[src/rtl/fifo_arb_pkg.sv]
// Shared types and width helpers for the FIFO write arbiter.
package fifo_arb_pkg;

    // Arbiter FSM: waiting for a request, or streaming beats for one owner.
    typedef enum logic [0:0] {
        ST_IDLE  = 1'b0,
        ST_GRANT = 1'b1
    } arb_state_e;

    // Width of a requester index (at least one bit).
    function automatic int id_width(input int num_req);
        return (num_req > 1) ? $clog2(num_req) : 1;
    endfunction

    // Width of a burst counter able to hold the value max_burst.
    function automatic int cnt_width(input int max_burst);
        return $clog2(max_burst + 1);
    endfunction

endpackage

[src/rtl/rr_picker.sv]
// Combinational round-robin search: first requester above last_i, with wrap.
module rr_picker
    import fifo_arb_pkg::*;
#(
    parameter int NUM_REQ = 4,
    parameter int IDW     = id_width(NUM_REQ)
) (
    input  logic [NUM_REQ-1:0] req_i,
    input  logic [IDW-1:0]     last_i,
    output logic [IDW-1:0]     winner_o,
    output logic               any_req_o
);

    localparam logic [IDW-1:0] TOP_IDX = IDW'(NUM_REQ - 1);

    // Walk the ring starting one past the previous winner; the first hit wins.
    always_comb begin
        logic [IDW-1:0] idx;
        winner_o  = '0;
        any_req_o = 1'b0;
        idx       = last_i;
        for (int off = 0; off < NUM_REQ; off++) begin
            idx = (idx == TOP_IDX) ? '0 : idx + 1'b1;
            if (!any_req_o && req_i[idx]) begin
                winner_o  = idx;
                any_req_o = 1'b1;
            end else begin
                winner_o  = winner_o;
                any_req_o = any_req_o;
            end
        end
    end

endmodule

[src/rtl/fifo_write_arbiter.sv]
// Round-robin arbiter that lets one requester at a time stream a packet
// (bounded by MAX_BURST beats) into a shared FIFO write port.
module fifo_write_arbiter
    import fifo_arb_pkg::*;
#(
    parameter int WIDTH     = 8,
    parameter int NUM_REQ   = 4,
    parameter int MAX_BURST = 16
) (
    input  logic                        clk,
    input  logic                        rst_n,
    input  logic [NUM_REQ-1:0]          req_valid,
    input  logic [NUM_REQ*WIDTH-1:0]    req_data,
    input  logic [NUM_REQ-1:0]          req_last,
    output logic [NUM_REQ-1:0]          req_ready,
    output logic [WIDTH-1:0]            fifo_din,
    output logic                        fifo_wput,
    input  logic                        fifo_full,
    output logic [id_width(NUM_REQ)-1:0] grant_id,
    output logic                        busy
);

    localparam int IDW = id_width(NUM_REQ);
    localparam int CW  = cnt_width(MAX_BURST);
    localparam logic [CW-1:0]  BURST_END  = CW'(MAX_BURST);
    localparam logic [IDW-1:0] LAST_RESET = IDW'(NUM_REQ - 1);

    arb_state_e     state_q, state_d;
    logic [IDW-1:0] grant_q, grant_d;
    logic [IDW-1:0] last_q, last_d;
    logic [CW-1:0]  cnt_q, cnt_d;

    logic [IDW-1:0]   winner_s;
    logic             any_req_s;
    logic             owner_valid_s;
    logic             owner_last_s;
    logic [WIDTH-1:0] owner_data_s;
    logic             accept_s;
    logic [CW-1:0]    cnt_inc_s;
    logic             burst_done_s;

    rr_picker #(
        .NUM_REQ (NUM_REQ),
        .IDW     (IDW)
    ) u_picker (
        .req_i     (req_valid),
        .last_i    (last_q),
        .winner_o  (winner_s),
        .any_req_o (any_req_s)
    );

    // The current owner's lane; only meaningful while in GRANT.
    assign owner_valid_s = req_valid[grant_q];
    assign owner_last_s  = req_last[grant_q];
    assign owner_data_s  = req_data[int'(grant_q)*WIDTH +: WIDTH];

    // A beat moves only when the owner offers one and the FIFO has room.
    assign accept_s     = (state_q == ST_GRANT) & owner_valid_s & ~fifo_full;
    assign cnt_inc_s    = cnt_q + 1'b1;
    assign burst_done_s = owner_last_s | (cnt_inc_s == BURST_END);

    assign busy     = (state_q == ST_GRANT);
    assign grant_id = grant_q;

    // Next-state logic: pick a winner in IDLE, count beats and release in GRANT.
    always_comb begin
        state_d = state_q;
        grant_d = grant_q;
        last_d  = last_q;
        cnt_d   = cnt_q;
        case (state_q)
            ST_IDLE: begin
                if (any_req_s) begin
                    state_d = ST_GRANT;
                    grant_d = winner_s;
                    cnt_d   = '0;
                end else begin
                    state_d = ST_IDLE;
                end
            end
            ST_GRANT: begin
                // Full stalls and owner gaps simply hold everything.
                if (accept_s) begin
                    cnt_d = cnt_inc_s;
                    if (burst_done_s) begin
                        state_d = ST_IDLE;
                        last_d  = grant_q;
                    end else begin
                        state_d = ST_GRANT;
                    end
                end else begin
                    state_d = ST_GRANT;
                end
            end
            default: begin
                state_d = ST_IDLE;
            end
        endcase
    end

    // Write-side outputs: steer the owner's lane to the FIFO during GRANT only.
    always_comb begin
        req_ready = '0;
        fifo_wput = 1'b0;
        fifo_din  = '0;
        if (state_q == ST_GRANT) begin
            req_ready[grant_q] = ~fifo_full;
            fifo_wput          = accept_s;
            fifo_din           = owner_data_s;
        end else begin
            req_ready = '0;
            fifo_wput = 1'b0;
            fifo_din  = '0;
        end
    end

    // State registers; reset leaves requester 0 first in line.
    always_ff @(posedge clk or negedge rst_n) begin
        if (!rst_n) begin
            state_q <= ST_IDLE;
            grant_q <= '0;
            last_q  <= LAST_RESET;
            cnt_q   <= '0;
        end else begin
            state_q <= state_d;
            grant_q <= grant_d;
            last_q  <= last_d;
            cnt_q   <= cnt_d;
        end
    end

endmodule

[config.mk]
export PLATFORM = ihp-sg13g2
export DESIGN_NAME = fifo_write_arbiter
export DESIGN_NICKNAME = d
export VERILOG_FILES = /design/src/rtl/fifo_arb_pkg.sv /design/src/rtl/rr_picker.sv /design/src/rtl/fifo_write_arbiter.sv
export SDC_FILE = /design/constraint.sdc
export NUM_CORES = 1
export LEC_CHECK = 0
export BUFFER_PORTS_ARGS = -buffer_cell sg13g2_buf_4
export CAP_MARGIN = 5
export CORE_MARGIN = 24
export CORE_UTILIZATION = 42
export DETAILED_ROUTE_END_ITERATION = 6
export PLACE_DENSITY = 0.77
export SYNTH_ARGS = -nofsm -noshare
export SYNTH_HDL_FRONTEND = slang
export SYNTH_HIERARCHICAL = 1
export SYNTH_SLANG_ARGS = --single-unit
[constraint.sdc]
create_clock -name clk -period 0.9 [get_ports clk]
set_input_delay 0.045 -clock clk [delete_from_list [all_inputs] [get_ports clk]]
set_output_delay 0.045 -clock clk [all_outputs]
set_load 0.01 [all_outputs]
==> reports/metrics.cfg, run 1 <==
[place]
post-dp-hpwl_um = 4636
port_buffers = 58
gp_congestion = 0.4882
placed_area_sq_um = 2633

[floorplan]
number_of_well_tap_cells_placed = 0
start_util_pct = 44.74
design.portCount = 59
core_region_area_sq_um = 3861
die_area_sq_um = 12570
die_y_um = 112.1
die_width_um = 112.1
rows = 16

[sta]
tightest_slew_ps = 178.6
fanout_violations = 0
final.hold.worst_slack_ps = 64.89
hold_viol = 0
period_needed_ps = 997.3
achievable-frequency_mhz = 1003
min_period_over_period_pct = 110.8
fin_tns_setup_ps = -808.5
max_slew_margin_pct = 92.88
grt_setup_unrepaired = yes
final_setup_violation_count = 19
fin_worst_skew_ps = 0.6729
final_max_slew_viol_count = 0
worst_slack_ps = -97.28

[cts]
cts_inserted_buffers = 3
root_buffer = sg13g2_buf_2
worstSkewPairLatency_ps = 170
cts_num_sinks = 10
htree_num_levels = 1
cts_tree = built
ctsHoldBuffers = 0
path_clk_slew_ps = 60
max-clock-path-buffers = 2

[routing]
drt-total-wl_um = 5758
dr.first_iter.drc_count = 50
metal4WireLength_um = 234
via_count = 1106
detailed_route_drc_error_count = 0
metal3_length_um = 1609
antenna_left = 0
metal2Wirelength_um = 3914
drt-pass1-iter-count = 4
routed_wirelength_normalized_by_instance_count_um = 30.31
route.detailed.vias_per_inst = 5.821

[worst_setup_path]
cpMaxStageDelayCell = sg13g2_mux4_1
critPathMaxFanout = 5
ff2ff_path_depth = 6
worst-endpoint-required_ps = 940
endpoint_kind = flip-flop
crit_chain = mux4_1 > nand2_2 > buf_2 > buf_1 > nand3_1 > o21ai_1
setup.worst_path.start_class = flip-flop
crit-reg2reg-launch = grant_id[1]
r2r_setup_slack_ps = -100
cp.arrival_ps = 1040
r2r-end = cnt_q[0]
startpoint = grant_id[1]
critPathMaxStageDelay_ps = 260
end_of_the_critical_path = cnt_q[0]
worst_setup_path_type = reg -> reg

[global_routing]
number_of_global_route_vias_before_repair = 1129
antenna_found_initial = 0
grt_start_max_net_pins = 9
globalRoute.totalOverflow = 0
grt_util_all_layers_pct = 6.206
grt_first_pass_wirelength_um = 8337

[synthesis]
synth_nets = 146
synth.ff_latch_count = 10
synth.area.top_cells = sg13g2_dfrbpq_1, sg13g2_mux4_1, sg13g2_mux2_1, sg13g2_and2_1, sg13g2_inv_1
post-synth-top-area-fraction_pct = 28.36
synth_instances = 103
synth_cell_types = 23
post-synth-top-area-cell = sg13g2_dfrbpq_1
synth.yosys.seq_area_share_pct = 28.36
avgSynthCellArea_sq_um = 16.77
synth.cell_area_sq_um = 1727
synth-main-ff-cell = sg13g2_dfrbpq_1
yosysWarningCount = 4

[final_layout]
drive_gt1_share_pct = 46.32
design.final.nets = 234
antennaDiodeCount = 0
growth_of_design_area_from_synthesis_to_finish_pct = 71.32
layout.core_utilization_pct = 76.64
final_instance_area_sq_um = 2959

[pwr]
vdd_ir_drop_max_v = 0.01179
powerDensity_nw_per_um2 = 1280
power_leakage_nw = 89.65

[run_status]
violations = setup timing
status = finished, violations left

[worst_hold_path]
min_path_type = in -> async

[run]
max_cap_viol_count = 0

==> power breakdown <==
group	switching, W	internal, W	total (W)
registers	0.000103	0.000877	0.000980
clock network	0.000103	0.0000789	0.000182
logic	0.000960	0.00167	0.00263
total	0.00117	0.00262	0.00379
==> kinds of logic after synthesis <==
group,after synthesis,share of synthesized area (%)
AO/OA/AOI/OAI,14,8.292
buffers and inverters,17,9.139
flip-flops,10,28.36
multiplexers,18,30.46
AND/OR/NAND/NOR,44,23.74
==> per-layer routing <==
layer	part of all wire, %	global-route usage, %	up-vias
Metal3	28	6.611	28
Metal4	4.1	0	0
Metal2	68	19.92	509
Metal1	-	-	569
Metal5	0	0	-
==> flip-flops by register name (all words and copies together), names as in the netlist <==
name / count
last_q: 2
grant_id: 2
busy: 1
cnt_q: 5
==> layout make-up <==
type	instances	area (sq um)
timing repair buffer	88	1236
multi-input combinational	76	1125
fill	154	901.8
sequential	10	493.5
inverter	12	70.76
clock buffer	4	34.47
==> Yosys cell counts (2+ instances only) <==
library cell and number:
sg13g2_and2_1 11, sg13g2_inv_1 12, sg13g2_o21ai_1 5, sg13g2_mux2_1 8, sg13g2_mux4_1 10, sg13g2_a22oi_1 3, sg13g2_nand2_1 7, sg13g2_nand2b_1 2
sg13g2_dfrbpq_1 10, sg13g2_nor2b_1 5, sg13g2_buf_1 2, sg13g2_nor4_1 2, sg13g2_nand3_1 6, sg13g2_nor2_1 4, sg13g2_or4_1 4, sg13g2_nand4_1 2
sg13g2_a21oi_1 4
==> stage by stage <==
step | instances | power, W | setup slack (ps)
2_1_floorplan | 103 | 0.002363 | -41.95
3_3_place_gp | 176 | 0.003027 | -82.27
3_5_place_dp | 176 | 0.003075 | -91.84
4_1_cts | 188 | 0.003541 | -57.39
5_1_grt | 190 | 0.004014 | -144.8
6_report | 190 | 0.003787 | -97.28
==> placed cells by master, fill, tap and decap left out, types with 3 or more instances in the layout <==
master	n
sg13g2_dfrbpq_1	8
sg13g2_nand3_1	6
sg13g2_nor2_1	3
sg13g2_mux2_1	8
sg13g2_inv_1	9
sg13g2_buf_1	19
sg13g2_buf_8	6
sg13g2_a22oi_1	3
sg13g2_mux4_1	10
sg13g2_nand2_2	3
sg13g2_and2_1	11
sg13g2_a21oi_1	3
sg13g2_o21ai_1	5
sg13g2_nand2_1	5
sg13g2_buf_4	57
sg13g2_buf_2	8
sg13g2_inv_2	3
sg13g2_nor2b_1	3
sg13g2_or4_1	4
==> worst max-delay path: cells and delay by family, from the launching register on <==
kind                   cells  cell delay (ps)
muxes                      1              260
buffers and inverters      2              170
DFF                        1              250
and+or+nand+nor            2              150
AOI/OAI and AO/OA          1               60
==> worst min-delay path by stage <==
stage                    from            to  slack [ps]  cells after the start
floorplan           fifo_full  req_ready[0]         130                      1
global placement        rst_n      cnt_q[1]         240                      1
detailed placement      rst_n      cnt_q[1]         240                      1
CTS                     rst_n      cnt_q[1]          60                      1
global route            rst_n      cnt_q[1]          50                      1
finish                  rst_n      cnt_q[1]          60                      1
==> timing repair <==
action                     4_1_cts  5_1_grt
setup endpoints to repair       18       23
gates cloned                     0        0
pin swaps                        6        3
gates resized for setup         16       13
setup buffers                    8        2
Power figures use the tool's default switching activity.
==> run 2, diff against run 1 <==
Settings changed: PLACE_DENSITY 0.77 to not set, PLACE_DENSITY_LB_ADDON set to 0.1.
==> run 2 against run 1 <==
Effect of this change:
- the flow still finishes with violations (setup timing)
- final area fell by 1.3%
- global-route usage fell by 0.46 points
- clock skew rose by 5.9 ps
- cell count fell by 1.1%
- highest routed layer unchanged
- non-clock buffer count fell by 2
==> reports/metrics.cfg, run 2 (same netlist as run 1, synthesis figures left out) <==
[worst_setup_path]
ff2ff_path_depth = 5  ; -1
crit-reg2reg-launch = grant_id[1]
critPathMaxFanout = 5  ; unchanged
endpoint_kind = flip-flop
r2r-end = cnt_q[2]
end_of_the_critical_path = cnt_q[2]
worst-endpoint-required_ps = 920  ; -20 ps
r2r_setup_slack_ps = -110  ; about the same
worst_setup_path_type = reg -> reg
cp.arrival_ps = 1020  ; -20 ps
setup.worst_path.start_class = flip-flop
startpoint = grant_id[1]

[global_routing]
grt_first_pass_wirelength_um = 7718  ; -7.4%
grt_util_all_layers_pct = 5.750  ; -0.46 points
number_of_global_route_vias_before_repair = 1044  ; -7.5%
grt_start_max_net_pins = 9  ; unchanged
globalRoute.totalOverflow = 0  ; unchanged
antenna_found_initial = 0  ; unchanged

[sta]
grt_setup_unrepaired = yes
hold_viol = 0  ; unchanged
final_max_slew_viol_count = 0  ; unchanged
fin_tns_setup_ps = -924.4  ; -115.9 ps
max_slew_margin_pct = 91.84  ; -1.0 points
tightest_slew_ps = 204.6  ; +25.93 ps
final_setup_violation_count = 19  ; unchanged
final.hold.worst_slack_ps = 84.39  ; +19.51 ps
achievable-frequency_mhz = 993.1  ; -0.96%
min_period_over_period_pct = 111.9  ; +1.1 points
fin_worst_skew_ps = 6.542  ; +5.869 ps
worst_slack_ps = -107.0  ; -9.689 ps
fanout_violations = 0  ; unchanged
period_needed_ps = 1007  ; +9.688 ps

[routing]
antenna_left = 0  ; unchanged
dr.first_iter.drc_count = 48  ; -4.0%
routed_wirelength_normalized_by_instance_count_um = 29.71  ; -2.0%
detailed_route_drc_error_count = 0  ; unchanged
route.detailed.vias_per_inst = 5.628  ; -3.3%
drt-total-wl_um = 5585  ; -3.0%
drt-pass1-iter-count = 4  ; unchanged
via_count = 1058  ; -4.3%

[final_layout]
layout_commonest_cell = sg13g2_buf_4
design.final.nets = 232  ; -0.85%
antennaDiodeCount = 0  ; unchanged
layout.core_utilization_pct = 75.61  ; -1.0 points
top_register = cnt_q
growth_of_design_area_from_synthesis_to_finish_pct = 69.01
fillerInstances = 171  ; +11%
largest_register_ff_count = 5  ; unchanged
final_instance_area_sq_um = 2919  ; -1.3%
drive_gt1_share_pct = 46.28  ; about the same
layout_common_cells = sg13g2_buf_4, sg13g2_buf_1, sg13g2_and2_1

[pwr]
pwr-share-comb_pct = 68.9  ; -0.4 points
sw_frac_of_total_pct = 31.26  ; +0.48 points
power_leakage_nw = 88.66  ; -1.1%
vdd_ir_drop_max_v = 0.01998  ; +70%
power_switching_w = 0.001161  ; -0.34%
clock_power_share_pct = 4.6  ; -0.2 points
internal-power_w = 0.002554  ; -2.6%
powerDensity_nw_per_um2 = 1273  ; -0.54%
p_seq_share_pct = 26.5  ; +0.6 points

[floorplan]
die_area_sq_um = 12570  ; unchanged
number_of_well_tap_cells_placed = 0  ; unchanged
rows = 16  ; unchanged
die_width_um = 112.1  ; unchanged
design.portCount = 59  ; unchanged
core_region_area_sq_um = 3861  ; unchanged
start_util_pct = 44.74  ; unchanged
die_y_um = 112.1  ; unchanged

[place]
gp_congestion = 0.5935  ; +22%
dpl_worst_slack_ps = -79.29  ; +12.55 ps
placed_area_sq_um = 2644  ; +0.41%
port_buffers = 58  ; unchanged
post-dp-hpwl_um = 4604  ; -0.69%

[cts]
cts_num_sinks = 10  ; unchanged
path_clk_slew_ps = 50  ; about the same
ctsHoldBuffers = 0  ; unchanged
htree_num_levels = 1  ; unchanged
cts_tree = built
root_buffer = sg13g2_buf_2
max-clock-path-buffers = 2  ; unchanged
cts_inserted_buffers = 3  ; unchanged
worstSkewPairLatency_ps = 160  ; about the same

[run_status]
status = finished, violations left
violations = setup timing

[run]
max_cap_viol_count = 0  ; unchanged

[worst_hold_path]
min_path_type = in -> async

## run 2: changes by cell type in the layout (fill, tap and decap cells not counted), sizes merged
cell  delta
buf      -2
## run 2: how the worst min path moves through the flow
stage	end	slack, ps	cells after the start
global route	cnt_q[0]	70	1
CTS	cnt_q[0]	80	1
finish	cnt_q[0]	80	1
detailed placement	cnt_q[0]	240	1
global placement	cnt_q[0]	240	1
floorplan	req_ready[0]	130	1
## run 2: layout make-up
type                       count  area, sq um  area share, %
timing repair buffer          86         1199          41.08
multi-input combinational     76         1123          38.47
sequential                    10        493.5          16.90
inverter                      12        68.95          2.362
clock buffer                   4        34.47          1.181
## run 2: per-layer routing
layer   share of wire [%]  global-route usage (%)  vias up  wire (um)
Metal4                5.2                  0.1145        0        291
Metal2                 52                   15.38      440       2898
Metal3                 43                   8.379       55       2394
Metal5                  0                       0        -          0
Metal1                  -                       -      563          -
## run 2: through the flow
step	total power, W	instances
after floorplan	0.002363	103
after global placement	0.003066	176
after detailed placement	0.003122	176
after CTS	0.003554	185
after global routing	0.003933	188
final	0.003715	188
## run 2: power by group through the flow
stage	logic, W	clock network [W]	registers, W
finish	0.00256	0.000171	0.000984
global route	0.00274	0.000196	0.000995
CTS	0.00241	0.000176	0.000971
detailed placement	0.00214	0	0.000978
global placement	0.00210	0	0.000971
floorplan	0.00138	0	0.000984
## run 2: worst max-delay path, stage by stage (launching register included)
cell,delay (ps)
sg13g2_dfrbpq_2,250
sg13g2_mux2_1,180
sg13g2_a22oi_1,110
sg13g2_buf_2,120
sg13g2_or4_1,90
sg13g2_nand4_1,110
## run 2: timing repair
| action | in CTS | in global routing |
|---|---|---|
| hold endpoints to repair | 0 | 0 |
| gates resized for setup | 16 | 12 |
| endpoints found under the setup margin | 21 | 23 |
| setup buffers | 5 | 3 |
| pin swaps | 4 | 4 |
==> run 3, diff against run 2 <==
Settings changed: CORE_AREA set to 24 24 87 90, CORE_MARGIN 24 to not set, CORE_UTILIZATION 42 to not set, DIE_AREA set to 0 0 111 114, SETUP_SLACK_MARGIN set to 0.15.
Clock period 0.9 ns to 1.25 ns, I/O delays scaled along.
==> run 3 against run 2 <==
Effect of this change:
- the run now ends clean
- clock power shrank 33%
- setup slack improved by 320 ps
- clock-buffer cell count decreased by 1
- routed wire length is 11% lower
- final area shrank 11%
==> reports/metrics.cfg, run 3 (same netlist as run 1, synthesis figures left out) <==
[routing]
drt-total-wl_um = 4958  ; -11%
dr.first_iter.drc_count = 57  ; +19%
via_count = 1014  ; -4.2%
antenna_left = 0  ; unchanged
route.detailed.vias_per_inst = 6.036  ; +7.3%
metal4WireLength_um = 152  ; -48%
routed_wirelength_normalized_by_instance_count_um = 29.51  ; -0.66%
metal2Wirelength_um = 2343  ; -19%
detailed_route_drc_error_count = 0  ; unchanged
metal3_length_um = 2459  ; +2.7%
drt-pass1-iter-count = 4  ; unchanged

[floorplan]
number_of_well_tap_cells_placed = 0  ; unchanged
core_region_area_sq_um = 3803  ; -1.5%
die_area_sq_um = 12650  ; +0.64%
design.portCount = 59  ; unchanged
start_util_pct = 45.42  ; +0.68 points
die_y_um = 114  ; +1.7%
die_width_um = 111  ; -1.0%
rows = 16  ; unchanged

[sta]
period_needed_ps = 1037
min_period_over_period_pct = 82.92
final_max_slew_viol_count = 0  ; unchanged
grt_setup_unrepaired = no
hold_viol = 0  ; unchanged
achievable-frequency_mhz = 964.7
max_slew_margin_pct = 89.26  ; -2.6 points
fanout_violations = 0  ; unchanged
fin_tns_setup_ps = 0  ; +924.4 ps
worst_slack_ps = 213.4  ; +320.4 ps
fin_worst_skew_ps = 2.232  ; -4.310 ps
final_setup_violation_count = 0  ; -19
tightest_slew_ps = 269.4  ; +64.85 ps

[final_layout]
largest_register_ff_count = 5  ; unchanged
design.final.nets = 213  ; -8.2%
growth_of_design_area_from_synthesis_to_finish_pct = 50.84
top_register = cnt_q
layout.core_utilization_pct = 68.51  ; -7.1 points
drive_gt1_share_pct = 42.26  ; -4.0 points
layout_commonest_cell = sg13g2_buf_4
layout_common_cells = sg13g2_buf_4, sg13g2_inv_1, sg13g2_and2_1
final_instance_area_sq_um = 2605  ; -11%
antennaDiodeCount = 0  ; unchanged
fillerInstances = 184  ; +7.6%

[worst_setup_path]
worst-endpoint-required_ps = 1190  ; +270 ps
endpoint_kind = primary output
worst_setup_path_type = reg -> out
setup.worst_path.start_class = flip-flop
worst_path_most_repeated_cell = sg13g2_buf_4
crit_chain = buf_4 > buf_4 > mux4_1 > and2_1 > buf_4
cpMaxStageDelayCell = sg13g2_mux4_1
critPathMaxStageDelay_ps = 220  ; -30 ps
critPathMaxFanout = 8  ; +3
cp.arrival_ps = 970  ; -50 ps

[cts]
htree_num_levels = 1  ; unchanged
root_buffer = sg13g2_buf_2
cts_tree = built
worstSkewPairLatency_ps = 160  ; about the same
cts_num_sinks = 10  ; unchanged
path_clk_slew_ps = 60  ; about the same
cts_inserted_buffers = 3  ; unchanged
max-clock-path-buffers = 2  ; unchanged
cts_post_setup_buffers_inserted = 0  ; -5

[global_routing]
number_of_global_route_vias_before_repair = 1027  ; -1.6%
globalRoute.totalOverflow = 0  ; unchanged
grt_start_max_net_pins = 9  ; unchanged
grt_first_pass_wirelength_um = 7488  ; -3.0%
grt_util_all_layers_pct = 5.637  ; -0.11 points
antenna_found_initial = 0  ; unchanged

[worst_hold_path]
min_path_type = in -> async

[pwr]
power_leakage_nw = 98.91  ; +12%
powerDensity_nw_per_um2 = 882.5  ; -31%
vdd_ir_drop_max_v = 0.005698  ; -71%
power_w = 0.002299  ; -38%

[place]
placed_area_sq_um = 2542  ; -3.8%
dpl_worst_slack_ps = 182.0  ; +261.3 ps
post-dp-hpwl_um = 4397  ; -4.5%
gp_congestion = 0.6167  ; +3.9%
port_buffers = 58  ; unchanged

[run_status]
status = completed

[run]
max_cap_viol_count = 0  ; unchanged

-- run 3: cell types whose count changed in the layout (fill, tap and decap cells not counted), moves of 2 or more --
cell            previous run  this run
sg13g2_buf_1              17         4
sg13g2_buf_2               8         4
sg13g2_buf_4              57        62
sg13g2_buf_8               7         0
sg13g2_nand2_1             5         7
sg13g2_nand2_2             3         1
sg13g2_nor2_1              1         4
sg13g2_nor2_2              3         0
sg13g2_nor4_1              0         2
sg13g2_nor4_2              2         0
-- run 3: metrics by stage --
stage | hold slack, ps | std cells
2_1_floorplan | 159.5 | 103
3_3_place_gp | 260.9 | 165
3_5_place_dp | 260.3 | 165
4_1_cts | 84.55 | 168
5_1_grt | 75.73 | 168
6_report | 86.67 | 168
-- run 3: routing by layer --
layer   global-route usage, %  share of wire (%)  up-vias
Metal5                      0              0.020        -
Metal4                      0                3.1        2
Metal3                  9.378                 50       28
Metal2                  13.73                 47      460
Metal1                      -                  -      524
-- run 3: path summary, 6_finish.rpt --
check / slack (ps) / endpoint / cells past startpoint / start
setup / recovery: 210 / fifo_din[7] / 5 / grant_id[0]
hold / removal: 90 / grant_id[0] / 1 / rst_n
setup reg to reg: 260 / cnt_q[2] / 4 / grant_id[1]
hold reg to reg: 330 / last_q[0] / 1 / last_q[0]
max in group asynchronous: 930 / cnt_q[0] / 2 / rst_n
min in group clk: 190 / cnt_q[0] / 4 / fifo_full
-- run 3: final cells by class --
type	count	area, sq um	area share [%]
Clock buffer	3	27.22	1.045
Timing Repair Buffer	67	938.0	36.00
Sequential cell	10	493.5	18.94
Multi-Input combinational cell	76	1080	41.43
Inverter	12	67.13	2.577
-- run 3: critical path: cells and delay by family (launching register included) --
kind | cells | cell delay [ps]
and+or+nand+nor | 1 | 90
DFF | 1 | 200
muxes | 1 | 220
buffers and inverters | 3 | 310
-- run 3: timing repair --
item / CTS / global route
endpoints found under the hold margin: 0 / 0
gates resized for setup: 6 / 6
hold buffers: 0 / 0
endpoints found under the setup margin: 9 / 11
gates cloned: 0 / 0
-- run 3: power breakdown --
part / switching [W] / internal [W]
clock network: 0.0000668 / 0.0000478
registers: 0.0000909 / 0.000631
logic: 0.000560 / 0.000902
